$ cat src/rtl/seq_pattern_tx.sv
// Serial pattern transmitter: shifts out a left-aligned frame MSB-first and
// runs a run-length predictor that flags RUN_LEN identical consecutive bits.
module seq_pattern_tx #(
    parameter int WIDTH   = 16,
    parameter int LEN_W   = 5,
    parameter int RUN_LEN = 4
) (
    input  logic             clk,
    input  logic             reset,
    input  logic             start,
    input  logic [WIDTH-1:0] din,
    input  logic [LEN_W-1:0] len,
    output logic             bit_out,
    output logic             bit_valid,
    output logic             expect_out,
    output logic             busy,
    output logic             done,
    output logic [1:0]       state
);
    localparam int RC_W = $clog2(RUN_LEN + 1);
    localparam logic [LEN_W-1:0] LP_WIDTH = LEN_W'(WIDTH);
    localparam logic [RC_W-1:0]  LP_RUN   = RC_W'(RUN_LEN);

    localparam logic [1:0] S_IDLE  = 2'd0;
    localparam logic [1:0] S_SHIFT = 2'd1;
    localparam logic [1:0] S_DONE  = 2'd2;

    // Handshake: a frame is accepted on a clk edge where state is IDLE,
    // start is high and len is within 1..WIDTH; any other start is dropped.
    logic [1:0]       r_state;
    logic [1:0]       w_next_state;
    logic [WIDTH-1:0] r_shreg;
    logic [LEN_W-1:0] r_cnt;
    logic             r_bit_out;
    logic             r_bit_valid;
    logic             r_expect;
    logic             r_done;
    logic             r_run_bit;
    logic [RC_W-1:0]  r_run_cnt;

    logic             w_len_ok;
    logic             w_bit;
    logic             w_same;
    logic [RC_W-1:0]  w_run_next;

    assign w_len_ok = (len != '0) && (len <= LP_WIDTH);
    assign w_bit    = r_shreg[WIDTH-1];
    assign w_same   = (r_run_cnt != '0) && (w_bit == r_run_bit);

    // Run counter saturates at RUN_LEN so long runs keep expect_out high.
    always_comb begin
        w_run_next = RC_W'(1);
        if (w_same) begin
            w_run_next = (r_run_cnt == LP_RUN) ? LP_RUN : r_run_cnt + RC_W'(1);
        end
    end

    always_ff @(posedge clk or negedge reset) begin
        if (!reset) begin
            r_state <= S_IDLE;
        end else begin
            r_state <= w_next_state;
        end
    end

    always_comb begin
        w_next_state = r_state;
        case (r_state)
            S_IDLE:  if (start && w_len_ok) w_next_state = S_SHIFT;
            S_SHIFT: if (r_cnt == LEN_W'(1)) w_next_state = S_DONE;
            S_DONE:  w_next_state = S_IDLE;
            default: w_next_state = S_IDLE;
        endcase
    end

    always_comb begin
        busy = (r_state != S_IDLE);
    end

    always_ff @(posedge clk or negedge reset) begin
        if (!reset) begin
            r_shreg     <= '0;
            r_cnt       <= '0;
            r_bit_out   <= 1'b0;
            r_bit_valid <= 1'b0;
            r_expect    <= 1'b0;
            r_done      <= 1'b0;
            r_run_bit   <= 1'b0;
            r_run_cnt   <= '0;
        end else begin
            r_done <= (r_state == S_DONE);
            case (r_state)
                S_IDLE: begin
                    r_bit_valid <= 1'b0;
                    if (start && w_len_ok) begin
                        r_shreg <= din << (LP_WIDTH - len);
                        r_cnt   <= len;
                    end
                end
                S_SHIFT: begin
                    r_bit_out   <= w_bit;
                    r_bit_valid <= 1'b1;
                    r_shreg     <= {r_shreg[WIDTH-2:0], 1'b0};
                    r_cnt       <= r_cnt - LEN_W'(1);
                    r_run_bit   <= w_bit;
                    r_run_cnt   <= w_run_next;
                    r_expect    <= (w_run_next == LP_RUN);
                end
                default: begin
                    r_bit_valid <= 1'b0;
                end
            endcase
        end
    end

    assign bit_out    = r_bit_out;
    assign bit_valid  = r_bit_valid;
    assign expect_out = r_expect;
    assign done       = r_done;
    assign state      = r_state;
endmodule

$ cat config.mk
export PLATFORM = ihp-sg13g2
export DESIGN_NAME = seq_pattern_tx
export DESIGN_NICKNAME = d
export VERILOG_FILES = /design/src/rtl/seq_pattern_tx.sv
export SDC_FILE = /design/constraint.sdc
export NUM_CORES = 1
export LEC_CHECK = 0
export BUFFER_PORTS_ARGS = -buffer_cell sg13g2_buf_2
export CAP_MARGIN = 20
export CORE_ASPECT_RATIO = 1.4
export CORE_UTILIZATION = 50
export CTS_CLUSTER_DIAMETER = 150
export CTS_CLUSTER_SIZE = 8
export DETAILED_ROUTE_END_ITERATION = 6
export PLACE_DENSITY = 0.7
export SYNTH_ARGS = -nofsm -noshare
export SYNTH_HDL_FRONTEND = slang
export SYNTH_SLANG_ARGS = --single-unit
$ cat constraint.sdc
create_clock -name clk -period 1.8 [get_ports clk]
set_clock_uncertainty 0.05 [all_clocks]
set_input_delay 0.36 -clock clk [delete_from_list [all_inputs] [get_ports clk]]
set_output_delay 0.36 -clock clk [all_outputs]
set_load 0.01 [all_outputs]
$ cat ihp-sg13g2_excerpts/config.mk
# Excerpt of ihp-sg13g2/config.mk
# The design's config.mk overrides what is set with ?=.
export DONT_USE_CELLS += \
sg13g2_lgcp_1 \
sg13g2_sighold \
sg13g2_slgcp_1 \
sg13g2_dfrbp_2
export IO_PLACER_V ?= Metal2
export IO_PLACER_H ?= Metal3
export CORE_MARGIN ?= 17.5
export PLACE_DENSITY ?= 0.65
export MIN_ROUTING_LAYER    ?= Metal2
export MAX_ROUTING_LAYER    ?= Metal5
$ cat ihp-sg13g2_excerpts/tech.lef
# Excerpt of ihp-sg13g2/lef/sg13g2_tech.lef
LAYER Metal2
  TYPE ROUTING ;
  DIRECTION VERTICAL ;
  PITCH 0.48 ;
  WIDTH 0.20 ;
END Metal2
LAYER Metal3
  TYPE ROUTING ;
  DIRECTION HORIZONTAL ;
  PITCH 0.42 ;
  WIDTH 0.20 ;
END Metal3
LAYER Metal4
  TYPE ROUTING ;
  DIRECTION VERTICAL ;
  PITCH 0.48 ;
  WIDTH 0.20 ;
END Metal4
LAYER Metal5
  TYPE ROUTING ;
  DIRECTION HORIZONTAL ;
  PITCH 0.42 ;
  WIDTH 0.20 ;
END Metal5
# Excerpt of ihp-sg13g2/lef/sg13g2_stdcell.lef
SITE CoreSite
  CLASS CORE ;
  SIZE 0.48 BY 3.78 ;
END CoreSite
$ cat ihp-sg13g2_excerpts/setRC.tcl
# Excerpt of ihp-sg13g2/setRC.tcl
# Resistance in kohm and capacitance in pF, per um of wire. Final timing uses extracted values instead.
set_layer_rc -layer Metal2 -resistance 2.53519E-03 -capacitance 1.69121E-04
set_layer_rc -layer Metal3 -resistance 1.54329E-03 -capacitance 1.82832E-04
set_layer_rc -layer Metal4 -resistance 6.31424E-04 -capacitance 1.66454E-04
set_layer_rc -layer Metal5 -resistance 6.84051E-04 -capacitance 8.57431E-05
set_wire_rc -signal -resistance 2.07259E-03 -capacitance 1.73072E-04
set_wire_rc -clock -resistance 2.48603E-03 -capacitance 1.44812E-04
$ cat ihp-sg13g2_excerpts/cells.lib
/* Parts of the Liberty data used for synthesis and timing (excerpt, values as in the source).
   Cells: for some kinds of gate, the type with the most instances after synthesis (run 1). Some
   cells of the worst setup path after layout (run 1) are included. Some of that path's arcs have
   their delay table, with only the index points near the path's slews and loads. Of an arc's
   conditions, only those that set its delay on the path are kept. Everything else is left out. */
/* ihp-sg13g2/lib/sg13g2_stdcell_typ_1p20V_25C.lib */
library (sg13g2_stdcell_typ_1p20V_25C) {
  delay_model : table_lookup;
  capacitive_load_unit (1,pf);
  leakage_power_unit : "1pW";
  time_unit : "1ns";
  voltage_unit : "1V";
  nom_temperature : 25;
  nom_voltage : 1.2;
  operating_conditions (sg13g2_stdcell_typ_1p20V_25C) {
    process : 1;
    temperature : 25;
    voltage : 1.2;
  }
  lu_table_template (TIMING_DELAY_7x7ds1) {
    variable_1 : input_net_transition;
    variable_2 : total_output_net_capacitance;
  }
  cell (sg13g2_a221oi_1) {
    area : 14.5152;
    pin (Y) {
      direction : "output";
      function : "!((A1*A2)+(B1*B2)+C1)";
      timing () {
        related_pin : "B1";
        timing_sense : negative_unate;
        timing_type : combinational;
        when : "(A1 * !A2 * B2 * !C1)";
        cell_rise (TIMING_DELAY_7x7ds1) {
          index_1 ("0.0186, 0.0966, 0.174");
          index_2 ("0.001, 0.0234, 0.039");
          values ( \
            "0.0954356, 0.296232, 0.433787", \
            "0.122105, 0.32595, 0.464102", \
            "0.141586, 0.351917, 0.490416" \
          );
        }
      }
    }
    pin (A1) {
      direction : "input";
      capacitance : 0.00296655;
      rise_capacitance : 0.00294125;
      fall_capacitance : 0.00299185;
    }
    pin (A2) {
      direction : "input";
      capacitance : 0.00300247;
      rise_capacitance : 0.00305076;
      fall_capacitance : 0.00295419;
    }
    pin (B1) {
      direction : "input";
      capacitance : 0.00292453;
      rise_capacitance : 0.00291621;
      fall_capacitance : 0.00293285;
    }
    pin (B2) {
      direction : "input";
      capacitance : 0.00302059;
      rise_capacitance : 0.00308525;
      fall_capacitance : 0.00295594;
    }
    pin (C1) {
      direction : "input";
      capacitance : 0.0028559;
      rise_capacitance : 0.00293337;
      fall_capacitance : 0.00277843;
    }
  }
  cell (sg13g2_buf_1) {
    area : 7.2576;
    pin (X) {
      direction : "output";
      function : "A";
      timing () {
        related_pin : "A";
        timing_sense : positive_unate;
        timing_type : combinational;
        cell_rise (TIMING_DELAY_7x7ds1) {
          index_1 ("0.0966, 0.174, 0.3294");
          index_2 ("0.001, 0.0234");
          values ( \
            "0.0829743, 0.149228", \
            "0.103788, 0.170779", \
            "0.132908, 0.202704" \
          );
        }
      }
    }
    pin (A) {
      direction : "input";
      capacitance : 0.00226339;
      rise_capacitance : 0.00229273;
      fall_capacitance : 0.00223405;
    }
  }
  cell (sg13g2_dfrbpq_1) {
    area : 48.9888;
    cell_leakage_power : 510.516;
    pin (Q) {
      direction : "output";
      function : "IQ";
    }
    pin (CLK) {
      direction : "input";
      capacitance : 0.00276968;
      rise_capacitance : 0.00296935;
      fall_capacitance : 0.00253673;
    }
    pin (D) {
      direction : "input";
      capacitance : 0.00141962;
      rise_capacitance : 0.00140953;
      fall_capacitance : 0.00142972;
    }
    pin (RESET_B) {
      direction : "input";
      capacitance : 0.00508666;
      rise_capacitance : 0.00509659;
      fall_capacitance : 0.00507838;
    }
    ff (IQ,IQN) {
      clear : "RESET_B'";
      clocked_on : "CLK";
      next_state : "D";
    }
  }
  cell (sg13g2_inv_1) {
    area : 5.4432;
    cell_leakage_power : 63.0032;
    pin (Y) {
      direction : "output";
      function : "!(A)";
    }
    pin (A) {
      direction : "input";
      capacitance : 0.00286745;
      rise_capacitance : 0.0029192;
      fall_capacitance : 0.00281571;
    }
  }
  cell (sg13g2_nand2_1) {
    area : 7.2576;
    cell_leakage_power : 81.2456;
    pin (Y) {
      direction : "output";
      function : "!(A*B)";
      timing () {
        related_pin : "B";
        timing_sense : negative_unate;
        timing_type : combinational;
        cell_fall (TIMING_DELAY_7x7ds1) {
          index_1 ("0.0186, 0.0966");
          index_2 ("0.001, 0.0234");
          values ( \
            "0.0350609, 0.128175", \
            "0.0596944, 0.16506" \
          );
        }
      }
    }
    pin (A) {
      direction : "input";
      capacitance : 0.00288593;
      rise_capacitance : 0.00292764;
      fall_capacitance : 0.00284422;
    }
    pin (B) {
      direction : "input";
      capacitance : 0.00297812;
      rise_capacitance : 0.00309603;
      fall_capacitance : 0.0028602;
    }
  }
  cell (sg13g2_nor2_1) {
    area : 7.2576;
    cell_leakage_power : 82.9235;
    pin (Y) {
      direction : "output";
      function : "!(A+B)";
    }
    pin (A) {
      direction : "input";
      capacitance : 0.00304068;
      rise_capacitance : 0.00301218;
      fall_capacitance : 0.00306918;
    }
    pin (B) {
      direction : "input";
      capacitance : 0.00291906;
      rise_capacitance : 0.00299277;
      fall_capacitance : 0.00284534;
    }
  }
  cell (sg13g2_nor3_1) {
    area : 9.072;
    pin (Y) {
      direction : "output";
      function : "!(A+B+C)";
      timing () {
        related_pin : "B";
        timing_sense : negative_unate;
        timing_type : combinational;
        cell_rise (TIMING_DELAY_7x7ds1) {
          index_1 ("0.0966, 0.174, 0.3294");
          index_2 ("0.001, 0.0234, 0.039");
          values ( \
            "0.0964829, 0.298894, 0.436026", \
            "0.112423, 0.325133, 0.462346", \
            "0.133441, 0.375226, 0.51581" \
          );
        }
      }
    }
    pin (A) {
      direction : "input";
      capacitance : 0.00301098;
      rise_capacitance : 0.00297013;
      fall_capacitance : 0.00305182;
    }
    pin (B) {
      direction : "input";
      capacitance : 0.00302226;
      rise_capacitance : 0.00301265;
      fall_capacitance : 0.00303188;
    }
    pin (C) {
      direction : "input";
      capacitance : 0.00289876;
      rise_capacitance : 0.00297618;
      fall_capacitance : 0.00282134;
    }
  }
  cell (sg13g2_o21ai_1) {
    area : 9.072;
    cell_leakage_power : 126.64;
    pin (Y) {
      direction : "output";
      function : "!((A1+A2)*B1)";
      timing () {
        related_pin : "B1";
        timing_sense : negative_unate;
        timing_type : combinational;
        when : "(!A1 * A2)";
        cell_rise (TIMING_DELAY_7x7ds1) {
          index_1 ("0.0186, 0.0966");
          index_2 ("0.001, 0.0234");
          values ( \
            "0.0262113, 0.103863", \
            "0.049992, 0.147256" \
          );
        }
      }
    }
    pin (A1) {
      direction : "input";
      capacitance : 0.00337155;
      rise_capacitance : 0.00346418;
      fall_capacitance : 0.00327892;
    }
    pin (A2) {
      direction : "input";
      capacitance : 0.0033406;
      rise_capacitance : 0.00352754;
      fall_capacitance : 0.00315366;
    }
    pin (B1) {
      direction : "input";
      capacitance : 0.00320963;
      rise_capacitance : 0.00329962;
      fall_capacitance : 0.00311964;
    }
  }
}
Word level (Yosys, flattened, before mapping)
Index checks and enable logic that the tools add are counted.
{ "totals": {"reg_bits": 30, "inputBits": 24, "out_inout_bits": 7, "word_cells": 41} }
{ "op_classes": {"addsub": 3, "order_cmp": 1, "n_eq_ne": 8, "shift": 1, "muxes": 10, "reduce_logical": 10} }
{ "op_table": {"columns": ["cell", "count"], "rows": [
  ["case mux 16 bit (2 select lines)", 1],
  ["2-to-1 mux 16 bit", 1],
  ["left shift 16 x 5 -> 16 bit", 1],
  ["case mux 5 bit (2 select lines)", 1],
  ["equality test 3 bit (second input constant)", 2],
  ["2-to-1 mux 3 bit", 2],
  ["equality test 5 x 1 -> 1 bit (second input constant)", 1],
  ["less-or-equal comparator 5 bit (second input constant)", 1],
  ["2-to-1 mux 5 bit", 1],
  ["nonzero test 5 bit", 1],
  ["subtractor 5 x 1 -> 5 bit (second input constant)", 1],
  ["subtractor 5 bit (first input constant)", 1],
  ["2-to-1 mux 2 bit", 2],
  ["inequality test 2 bit (second input constant)", 2],
  ["case mux 2 bit (2 select lines)", 1],
  ["AND reduction 2 bit", 2],
  ["nonzero test 2 bit", 2],
  ["adder 3 x 1 -> 3 bit (second input constant)", 1],
  ["logical AND 1 bit", 3],
  ["nonzero test 3 bit", 1],
  ["equality test 2 x 1 -> 1 bit (second input constant)", 1],
  ["equality test 2 bit (second input constant)", 1],
  ["logical NOT 2 bit", 1],
  ["equality test 1 bit", 1],
  ["2-to-1 mux 1 bit", 1]
]} }

Logic depth before layout (Yosys ltp)
Gate-level depths: netlist (run 1).
{ "depth": {"depth_word": 5, "mapped_depth": 8, "mapped_depth_nobuf": 5} }

Least setup slack after synthesis (run 1)
No wires, ideal clock.
{ "synth_timing": {"path_type": "input to register", "from": "input port len[0]", "to": "register r_shreg[14]", "setup_time_ns": 0.124, "t_arrival_ns": 1.352, "required_ns": 1.626, "setup_slack_ns": 0.274, "cell_stages": 6, "n_path_buf": 1, "path_cell_list": "buf_8 > nor4_2 > xnor2_1 > a21oi_2 > and2_1 > or4_1"} }
{ "synth_via": {"elab_chain_cells": 5, "word_cells_on_any_way": 10, "cone_classes": "add/sub: 1; order compare: 1; eq/ne: 1; shift: 1; mux: 2; reduce/logical: 4"} }
{ "synth_lines": {"columns": ["element", "line_no", "rtl"], "rows": [
  ["start: declaration", "12", "input logic [LEN_W-1:0] len,"],
  ["branches (longest 5 deep; another with subtractor 5 bit)", null, null],
  ["end signal: assignment", "96", "r_shreg <= din << (LP_WIDTH - len);"],
  ["end signal: assignment", "103", "r_shreg <= {r_shreg[WIDTH-2:0], 1'b0};"],
  ["end: declaration", "32", "logic [WIDTH-1:0] r_shreg;"]
]} }
Several ways; the timed one is not identified. The select of a mux whose other input is x is not followed.
A chain may end at the register's enable or synchronous reset.

Final worst setup path (run 1)
{ "layout_timing": {"from": "input port len[0]", "to": "register r_shreg[15]"} }
The elaborated chain is that of the path after synthesis.

Cells and area after synthesis (run 1), for the excerpt's cell types
{ "synth_cells_by_type": {"columns": ["cell", "count", "area_um2"], "rows": [
  ["nor2_1", 32, 232.2],
  ["o21ai_1", 31, 281.2],
  ["dfrbpq_1", 30, 1469.7],
  ["nand2_1", 25, 181.4],
  ["inv_1", 25, 136.1],
  ["buf_1", 16, 116.1],
  ["a221oi_1", 12, 174.2],
  ["nor3_1", 10, 90.7],
  ["other types (24)", 147, 1920.9],
  ["total", 328, 4602.6]
]} }

Slew, load and delay along the final worst setup path (run 1)
With extracted wires. A load is pins plus wire; the timer also models wire resistance, so a delay can differ from the table's value at that load.
{ "layout_path_start": {"path_type": "input to register", "port_arrival_ns": 0.3600} }
{ "layout_arcs": {"columns": ["cell", "pins", "edge_in_out", "wire_delay_in_ns", "in_slew_ns", "output_load_pF", "arc_delay_ns"], "rows": [
  ["buf_2", "A->X", "fall->fall", 0.0000, 0.0001, 0.0225, 0.0810],
  ["buf_2", "A->X", "fall->fall", 0.0003, 0.0457, 0.0357, 0.1204],
  ["buf_1", "A->X", "fall->fall", 0.0003, 0.0669, 0.0409, 0.1679],
  ["nor3_1", "B->Y", "fall->rise", 0.0001, 0.1314, 0.0141, 0.2249],
  ["buf_1", "A->X", "rise->rise", 0.0002, 0.2119, 0.0078, 0.1315],
  ["nand2_1", "B->Y", "rise->fall", 0.0001, 0.0465, 0.0044, 0.0586],
  ["o21ai_1", "B1->Y", "fall->rise", 0.0000, 0.0494, 0.0102, 0.0707],
  ["a221oi_1", "B2->Y", "rise->fall", 0.0002, 0.1338, 0.0109, 0.1376],
  ["a221oi_1", "B1->Y", "fall->rise", 0.0002, 0.1264, 0.0024, 0.1421]
]} }
{ "layout_capture": {"t_arrival_ns": 1.4961, "required_ns": 1.8207, "setup_slack_ns": 0.3246} }

==> flow_metrics.py, run 1 <==
metrics = {
    "timing": {
        "rsz0062_at_grt": "false",
        "tns_ns": 0,
        "max_freq_ghz": 0.6778,
        "hold_slack_ns": 0.2374,
        "period_share_pct": 81.97,
        "slew_headroom_pct": 86.63,
        "worstMarginPinSlew_ns": 0.3353,
        "final.min_clock_period_ns": 1.475,
        "drv_fanout": 0,
        "hold_viol_final": 0,
        "slew_viol_final": 0,
        "finalSetupViolCount": 0,
    },
    "final_layout": {
        "fill_cells": 524,
        "multi_input_area_sq_um": 2789,
        "syn_to_final_growth_pct": 10.64,
        "ff_latch_area_sq_um": 1470,
        "drive_gt1_share_pct": 12.50,
        "layout.nets": 408,
        "n_antenna_cell": 0,
    },
    "cts": {
        "cts_hold_buffers": 0,
        "cts_tree": "built",
        "clk_latency_ns": 0.21,
        "cts_buffer_depth": 2,
        "cts_max_level": 3,
        "numCtsBuffers": 9,
        "cts_resized": 0,
        "cts_setup_buffers": 0,
        "clockRootBuffer": "buf_4",
        "clkSinkCount": 30,
        "clk_pin_slew_ns": 0.03,
    },
    "placement": {
        "place_hpwl_mm": 8.394,
        "gp_congestion": 0.4964,
        "portBuffers": 30,
    },
    "global_route": {
        "gr-total-overflow": 0,
        "grt_pass1_wl_mm": 16.79,
        "grt_start_max_net_pins": 9,
        "antenna_found_initial": 0,
        "track_usage_pct": 8.645,
        "grt_pass1_vias": 2688,
    },
    "power_and_ir_drop": {
        "ir_drop_uv": 5314,
        "p_leak_nw": 253.3,
        "pwr_density_cell_nw_per_um2": 536.0,
    },
    "drt": {
        "vias": 2718,
        "drc": 0,
        "ant_nets": 0,
        "routedWlPerCell_um": 27.07,
        "first_pass_iters": 4,
        "via_per_inst": 7.078,
        "drt_wl_total_mm": 10.39,
        "drtIter0Drc": 239,
    },
    "critical_path": {
        "cp_cell_sequence": "buf_2 > buf_2 > buf_1 > nor3_1 > buf_1 > nand2_1 > o21ai_1 > a221oi_1 > a221oi_1",
        "path_max_fanout": 8,
        "critical_path_class": "in -> reg",
        "r2r-start": "state[0]",
        "slowest_stage": "nor3_1",
        "critical_path.startpoint": "len[0]",
        "critical_path_buf_inv_count": 4,
        "worstPathRequired_ns": 1.82,
        "critPathMaxStageDelay_ns": 0.22,
        "setup.worst_path.start_class": "input port",
        "worst_setup_path_end_kind": "flip-flop",
        "crit_arrival_ns": 1.50,
        "cp_top_family": "buffers and inverters",
    },
    "yosys": {
        "synth_cells": 328,
        "ys_types": 32,
        "syn_area_per_cell_sq_um": 14.03,
        "ys_ff_latch": 30,
        "synth_nets": 352,
        "synthFlopType": "dfrbpq_1",
        "synth-seq-area-share_pct": 31.93,
        "synth_warnings": 1,
        "netlist_area_sq_um": 4603,
    },
    "hold_path": {
        "min-delay-start": "r_shreg[1]",
        "hold_class": "reg -> reg",
    },
    "floorplanning": {
        "num_rows": 29,
        "io-pin-count": 31,
        "n_tap_cell": 0,
        "die_x_um": 116.1,
        "initial_core_util_pct": 52.07,
        "core_area_sq_um": 8840,
        "dieHeight_um": 148.5,
        "die_area_sq_um": 17240,
    },
    "flow_run": {
        "max-cap-violations": 0,
    },
    "status": {
        "run_status": "complete, no violations",
    },
}
## flip-flops by register name (all words and copies together) (netlist names)
register and count:
bit_valid 1, done 1, expect_out 1, r_cnt 5, r_run_bit 1, r_run_cnt 3
r_shreg 16, state 2
## per-layer routing
layer	GRT usage (%)	vias up	wire (um)
Metal1	-	1324	-
Metal2	24.53	1260	5205
Metal3	11.62	134	4233
Metal4	0.3938	0	956
Metal5	0	-	0
## cell type report
type	instances	share of cell area, %
clock buffers	9	2.565
clock inverters	2	0.2138
inverters	25	2.672
multi-input cells	250	54.76
flip-flops and latches	30	28.86
repair buffers	68	10.94
## per-stage QoR
| step | utilization, % | area [sq um] | setup slack, ns | instances | power (mW) |
|---|---|---|---|---|---|
| floorplan | - | 4603 | 0.2741 | 328 | 2.106 |
| global placement | 56.01 | 4952 | 0.1422 | 373 | 2.379 |
| detailed placement | 56.01 | 4952 | 0.1571 | 373 | 2.397 |
| CTS | 57.61 | 5093 | 0.3828 | 384 | 2.739 |
| global route | 57.61 | 5093 | 0.2453 | 384 | 2.926 |
| finish | 57.61 | 5093 | 0.3246 | 384 | 2.730 |
## synthesized netlist by cell type (12+ instances only)
master	number	area (sq um)
dfrbpq_1	30	1470
nand2b_1	13	117.9
o21ai_1	31	281.2
mux2_1	13	235.9
nor2_1	32	232.2
nor2b_1	12	108.9
a221oi_1	12	174.2
a22oi_1	15	162.7
buf_1	16	116.1
nand2_1	25	181.4
a21oi_1	24	217.7
inv_1	25	136.1
## logic make-up (layout without fill, tap and decap cells)
family	Yosys count	after routing	synth area share (%)
AND/OR/NAND/NOR	136	136	26.37
multiplexers	23	23	13.40
AO/OA/AOI/OAI	88	88	19.86
XOR/XNOR	3	3	0.9461
flip-flops	30	30	31.93
buffers and inverters	48	104	7.490
## worst paths after layout
path | slack [ns] | cells past startpoint | endpoint
max reg2reg | 0.52 | 5 | r_shreg[0]
max in group asynchronous | 1.06 | 2 | r_run_cnt[0]
min | 0.24 | 2 | r_shreg[1]
min reg2reg | 0.24 | 2 | r_shreg[1]
max | 0.32 | 9 | r_shreg[15]
min in group asynchronous | 0.35 | 1 | r_cnt[0]
## power breakdown
group	switching, mW	internal, mW
sequential	0.122	1.32
combinational	0.547	0.406
clock	0.151	0.186
## tightest hold or removal path: stages, from the launching register on
cell      delay, ns
dfrbpq_1       0.18
nand2_1        0.04
o21ai_1        0.04
## layout by cell type, fill, tap and decap left out
| cell type | netlist | layout |
|---|---|---|
| a21o_1 | 5 | 5 |
| a21oi_1 | 24 | 24 |
| a21oi_2 | 1 | 1 |
| a221oi_1 | 12 | 12 |
| a22oi_1 | 15 | 15 |
| and2_1 | 9 | 9 |
| and3_1 | 1 | 1 |
| and4_1 | 1 | 1 |
| buf_1 | 16 | 33 |
| buf_2 | 5 | 35 |
| buf_4 | 0 | 9 |
| dfrbpq_1 | 30 | 30 |
| inv_1 | 25 | 27 |
| mux2_1 | 13 | 13 |
| mux4_1 | 10 | 10 |
| nand2_1 | 25 | 25 |
| nand2_2 | 2 | 2 |
| nand2b_1 | 13 | 13 |
| nand3_1 | 9 | 9 |
| nand3b_1 | 3 | 3 |
| nand4_1 | 5 | 5 |
| nor2_1 | 32 | 32 |
| nor2b_1 | 12 | 12 |
| nor3_1 | 10 | 10 |
| nor4_1 | 4 | 4 |
| nor4_2 | 1 | 1 |
| o21ai_1 | 31 | 31 |
| or2_1 | 3 | 3 |
| or3_1 | 1 | 1 |
| or4_1 | 5 | 5 |
| xnor2_1 | 2 | 2 |
| xor2_1 | 1 | 1 |
No activity file was read; power rests on OpenSTA's default activity.
==> run 2: changes to the inputs <==
ABC_AREA = 1   (was default)
PLACE_DENSITY = 0.71   (was 0.7)
clock period = 1.5 ns   (was 1.8 ns; I/O delays follow)
==> flow_metrics.py, run 2 <==
metrics = {
    "final_layout": {
        "final_cell_mix": "92 x nand2_1, 46 x nand3_1, 38 x nor2_1, 34 x buf_2, 31 x inv_1",
        "multi_input_area_sq_um": 2199,
        "final_common_cell": "nand2_1",
        "reg.largest.list": "r_shreg x16, r_cnt x5, r_run_cnt x3",
        "largest_register": "r_shreg",
        "layout.nets": 425,
        "ff_latch_area_sq_um": 1470,
        "fill_cells": 449,
        "n_antenna_cell": 0,
        "syn_to_final_growth_pct": 16.41,
        "largest_reg_flops": 16,
        "drive_gt1_share_pct": 13.47,
    },
    "cts": {
        "cts_tree": "built",
        "cts_resized": 0,
        "clk_latency_ns": 0.22,
        "clk_pin_slew_ns": 0.04,
        "cts_hold_buffers": 0,
        "clockRootBuffer": "buf_4",
        "numCtsBuffers": 9,
        "cts_buffer_depth": 2,
        "cts_max_level": 3,
        "clkSinkCount": 30,
        "cts_setup_buffers": 0,
    },
    "drt": {
        "routedWlPerCell_um": 19.07,
        "first_pass_iters": 4,
        "wl_metal2_mm": 4.411,
        "metal4_length_um": 356,
        "drt_wl_total_mm": 7.646,
        "ant_nets": 0,
        "via_per_inst": 5.803,
        "dr_wl_metal3_mm": 2.878,
        "drtIter0Drc": 142,
        "drc": 0,
        "vias": 2327,
    },
    "critical_path": {
        "setup.worst_path.start_class": "input port",
        "critical_path_class": "in -> reg",
        "crit_arrival_ns": 1.30,
        "path_max_fanout": 6,
        "worst_setup_path_end_kind": "flip-flop",
        "worstPathRequired_ns": 1.54,
    },
    "yosys": {
        "synthFlopType": "dfrbpq_1",
        "yosysTopAreaCellShare_pct": 37.24,
        "syn_area_per_cell_sq_um": 11.78,
        "synth_warnings": 1,
        "ys_types": 22,
        "netlist_area_sq_um": 3946,
        "synth_top_area_cell": "dfrbpq_1",
        "synth-seq-area-share_pct": 37.24,
        "ys_ff_latch": 30,
        "synth_area_leaders": "dfrbpq_1 37%, nand2_1 17%, nand3_1 11%",
        "synth_most_common_cell": "nand2_1",
        "synth_nets": 359,
        "synth.cells.most_frequent": "92 x nand2_1, 46 x nand3_1, 38 x nor2_1",
        "synth_cells": 335,
    },
    "power_and_ir_drop": {
        "pwr_density_cell_nw_per_um2": 706.3,
        "ir_drop_uv": 5608,
        "p_leak_nw": 205.2,
    },
    "floorplanning": {
        "dieHeight_um": 140.1,
        "core_area_sq_um": 7593,
        "num_rows": 27,
        "die_area_sq_um": 15420,
        "initial_core_util_pct": 51.97,
        "io-pin-count": 31,
        "n_tap_cell": 0,
        "die_x_um": 110.1,
    },
    "flow_run": {
        "max-cap-violations": 0,
    },
    "global_route": {
        "antenna_found_initial": 0,
        "grt_pass1_vias": 2296,
        "grt_pass1_wl_mm": 12.75,
        "track_usage_pct": 7.297,
        "grt_start_max_net_pins": 9,
        "gr-total-overflow": 0,
    },
    "status": {
        "run_status": "complete, no violations",
    },
    "timing": {
        "drv_fanout": 0,
        "setup_slack_ns": 0.2346,
        "period_share_pct": 84.36,
        "final.min_clock_period_ns": 1.265,
        "worstMarginPinSlew_ns": 0.2161,
        "max_freq_ghz": 0.7902,
        "finalSetupViolCount": 0,
        "tns_ns": 0,
        "hold_viol_final": 0,
        "rsz0062_at_grt": "false",
        "slew_headroom_pct": 91.38,
        "slew_viol_final": 0,
    },
    "placement": {
        "place_hpwl_mm": 6.314,
        "portBuffers": 30,
        "gp_congestion": 0.4916,
        "place_worst_setup_slack_ns": 0.02004,
    },
    "hold_path": {
        "hold_class": "reg -> reg",
    },
}
## run 2: final timing paths
kind,start,end,slack [ns],depth (start not counted)
setup / recovery,len[1],r_shreg[4],0.23,11
hold / removal,expect_out,expect_out,0.24,2
setup reg to reg,state[1],r_cnt[4],0.24,8
hold reg to reg,expect_out,expect_out,0.24,2
max in group asynchronous,reset,bit_valid,0.84,2
min in group asynchronous,reset,r_shreg[5],0.27,1
## run 2: per-layer routing
| metal | vias to the layer above | global-route usage (%) | share of wire [%] |
|---|---|---|---|
| Metal5 | - | 0 | 0 |
| Metal4 | 0 | 0.1887 | 4.7 |
| Metal3 | 59 | 9.508 | 38 |
| Metal2 | 1034 | 21.13 | 58 |
| Metal1 | 1234 | - | - |
## run 2: layout make-up
class / count / area share [%]
clock inverters: 2 / 0.2370
inverters: 31 / 3.752
flip-flops and latches: 30 / 31.99
clock buffers: 9 / 2.844
multi-input cells: 261 / 47.87
repair buffers: 68 / 13.31
## run 2: metrics by stage
stage / hold slack, ns / utilization (%) / instances / power [mW] / cell area, sq um
after detailed placement: 0.2336 / 58.64 / 390 / 2.836 / 4453
final: 0.2421 / 60.50 / 401 / 3.245 / 4594
after floorplan: 0.2261 / - / 335 / 2.471 / 3946
after CTS: 0.2452 / 60.50 / 401 / 3.252 / 4594
after global placement: 0.2244 / 58.64 / 390 / 2.826 / 4453
after global routing: 0.2636 / 60.50 / 401 / 3.469 / 4594
## run 2: power breakdown
group / switching (mW) / internal (mW)
clock: 0.188 / 0.223
combinational: 0.661 / 0.467
sequential: 0.137 / 1.57
total: 0.987 / 2.26
## run 2: cell families after synthesis
logic type | Yosys count | synth area share, %
xor gates and xnor gates | 5 | 1.839
buffers and inverters | 44 | 7.035
DFF | 30 | 37.24
and+or+nand+nor | 207 | 41.98
AOI/OAI and AO/OA | 48 | 11.44
muxes | 1 | 0.4598
## run 2: critical path: stages
cell and delay, ns:
buf_2 0.08, inv_1 0.05, nand2_2 0.05, nor2_2 0.10
nand2_1 0.06, nand2_1 0.05, nand3_1 0.19, nor2_2 0.14
buf_1 0.12, a22oi_1 0.07, nor2_1 0.08
==> run 3: changes to the inputs <==
clock period = 1.2 ns   (was 1.5 ns; I/O delays follow)
==> flow_metrics.py, run 3 (synthesized netlist as in run 2, its figures left out) <==
metrics = {
    "timing": {
        "final.min_clock_period_ns": 1.168,
        "period_share_pct": 97.35,
        "drv_fanout": 0,
        "finalSetupViolCount": 0,
        "max_freq_ghz": 0.8560,
        "worstMarginPinSlew_ns": 0.2204,
        "setup_slack_ns": 0.03183,
        "rsz0062_at_grt": "true",
        "hold_slack_ns": 0.2268,
        "slew_headroom_pct": 91.21,
        "hold_viol_final": 0,
        "slew_viol_final": 0,
        "tns_ns": 0,
    },
    "final_layout": {
        "reg.largest.list": "r_shreg x16, r_cnt x5, r_run_cnt x3",
        "fin_util_pct": 65.40,
        "largest_register": "r_shreg",
        "fill_cells": 446,
        "post_layout_nonfiller_instances": 431,
        "drive_gt1_share_pct": 16.94,
        "layout.nets": 455,
        "syn_to_final_growth_pct": 25.84,
        "largest_reg_flops": 16,
        "postLayoutCellArea_sq_um": 4966,
        "final_cell_mix": "88 x nand2_1, 49 x buf_1, 46 x nand3_1, 36 x nor2_1, 36 x buf_2",
        "n_antenna_cell": 0,
        "final_common_cell": "nand2_1",
    },
    "drt": {
        "drtIter0Drc": 145,
        "routedWlPerCell_um": 18.56,
        "vias": 2407,
        "ant_nets": 0,
        "drt_wl_total_mm": 7.998,
        "drc": 0,
        "via_per_inst": 5.585,
        "first_pass_iters": 4,
    },
    "power_and_ir_drop": {
        "pwr_density_cell_nw_per_um2": 847.6,
        "ir_drop_uv": 4911,
        "power_mw": 4.209,
        "p_leak_nw": 184.9,
    },
    "flow_run": {
        "max-cap-violations": 0,
    },
    "cts": {
        "clk_latency_ns": 0.22,
        "numCtsBuffers": 9,
        "cts_max_level": 3,
        "clockRootBuffer": "buf_4",
        "clk_pin_slew_ns": 0.04,
        "cts_tree": "built",
        "clkSinkCount": 30,
        "cts_buffer_depth": 2,
    },
    "global_route": {
        "grt_start_max_net_pins": 9,
        "grt_pass1_wl_mm": 13.07,
        "grt_pass1_vias": 2376,
        "gr-total-overflow": 0,
        "track_usage_pct": 7.518,
        "antenna_found_initial": 0,
    },
    "placement": {
        "place_hpwl_mm": 6.534,
        "portBuffers": 30,
        "placed_area_sq_um": 4701,
        "dp.cells": 414,
        "place_worst_setup_slack_ns": -0.1809,
        "gp_congestion": 0.4823,
    },
    "critical_path": {
        "crit_arrival_ns": 1.22,
        "slowest_stage": "buf_4",
        "critical_path_buf_inv_count": 4,
        "path_max_fanout": 8,
        "worst_setup_path_end_kind": "flip-flop",
        "r2r-start": "state[0]",
        "ff2ff_setup_slack_ns": 0.15,
        "cp_top_family": "simple AND/OR/NAND/NOR gates",
        "cp_cell_sequence": "buf_4 > inv_2 > nand2_2 > nor2_2 > buf_2 > nand3_1 > nand2_2 > nor2b_2 > nand2_2 > nand2_2 > buf_4 > nor2_1 > a21oi_1",
        "rr_endpoint": "r_cnt[2]",
        "worstPathRequired_ns": 1.25,
        "setup.worst_path.start_class": "input port",
        "critical_path_class": "in -> reg",
        "cpMostUsedCell": "nand2_2",
        "r2r_cells": 7,
        "critPathMaxStageDelay_ns": 0.13,
    },
    "floorplanning": {
        "num_rows": 27,
        "die_area_sq_um": 15420,
        "io-pin-count": 31,
        "n_tap_cell": 0,
        "initial_core_util_pct": 51.97,
        "core_area_sq_um": 7593,
        "die_x_um": 110.1,
        "dieHeight_um": 140.1,
    },
    "hold_path": {
        "hold_class": "in -> async",
    },
    "status": {
        "run_status": "complete, no violations",
    },
}
==> run 3: cell type report <==
class,instances,area [sq um],area share (%)
Clock inverter,2,10.89,0.2192
Timing Repair Buffer,98,956.2,19.25
Sequential cell,30,1470,29.59
Inverter,31,174.2,3.507
Clock buffer,9,130.6,2.631
Multi-Input combinational cell,261,2224,44.79
==> run 3: how the worst max path moves through the flow <==
stage,start,slack [ns],cells past startpoint,end
after global placement,len[0],-0.15,12,r_shreg[12]
after floorplan,len[0],0.006,11,r_shreg[14]
after detailed placement,len[1],-0.18,13,r_cnt[0]
final,len[1],0.03,13,r_shreg[14]
after global routing,len[1],-0.04,13,r_shreg[10]
after CTS,len[1],0.05,13,r_cnt[0]
==> run 3: worst register-to-register path, stage by stage, from the launching register on <==
cell      delay (ns)
dfrbpq_1        0.22
nand2_1         0.10
buf_1           0.15
buf_1           0.14
a21o_1          0.12
o21ai_1         0.04
nand2_1         0.07
o21ai_1         0.04
==> run 3: what timing repair did <==
action | 4_1_cts | 5_1_grt
hold buffers | 0 | 0
resized for setup | 0 | 16
setup buffers | 0 | 6
setup endpoints to repair | 0 | 19
==> run 3: layer usage <==
| metal | up-vias | global-route usage, % | wire length, um |
|---|---|---|---|
| Metal1 | 1299 | - | - |
| Metal2 | 1047 | 21.67 | 4615 |
| Metal3 | 61 | 9.949 | 3039 |
| Metal4 | 0 | 0.09434 | 343 |
| Metal5 | - | 0 | 0 |
==> run 3: report_power, final <==
group          internal, mW  switching (mW)  total [mW]
combinational         0.701           0.870        1.57
clock                 0.278           0.224       0.502
sequential             1.96           0.174        2.14
total                  2.94            1.27        4.21
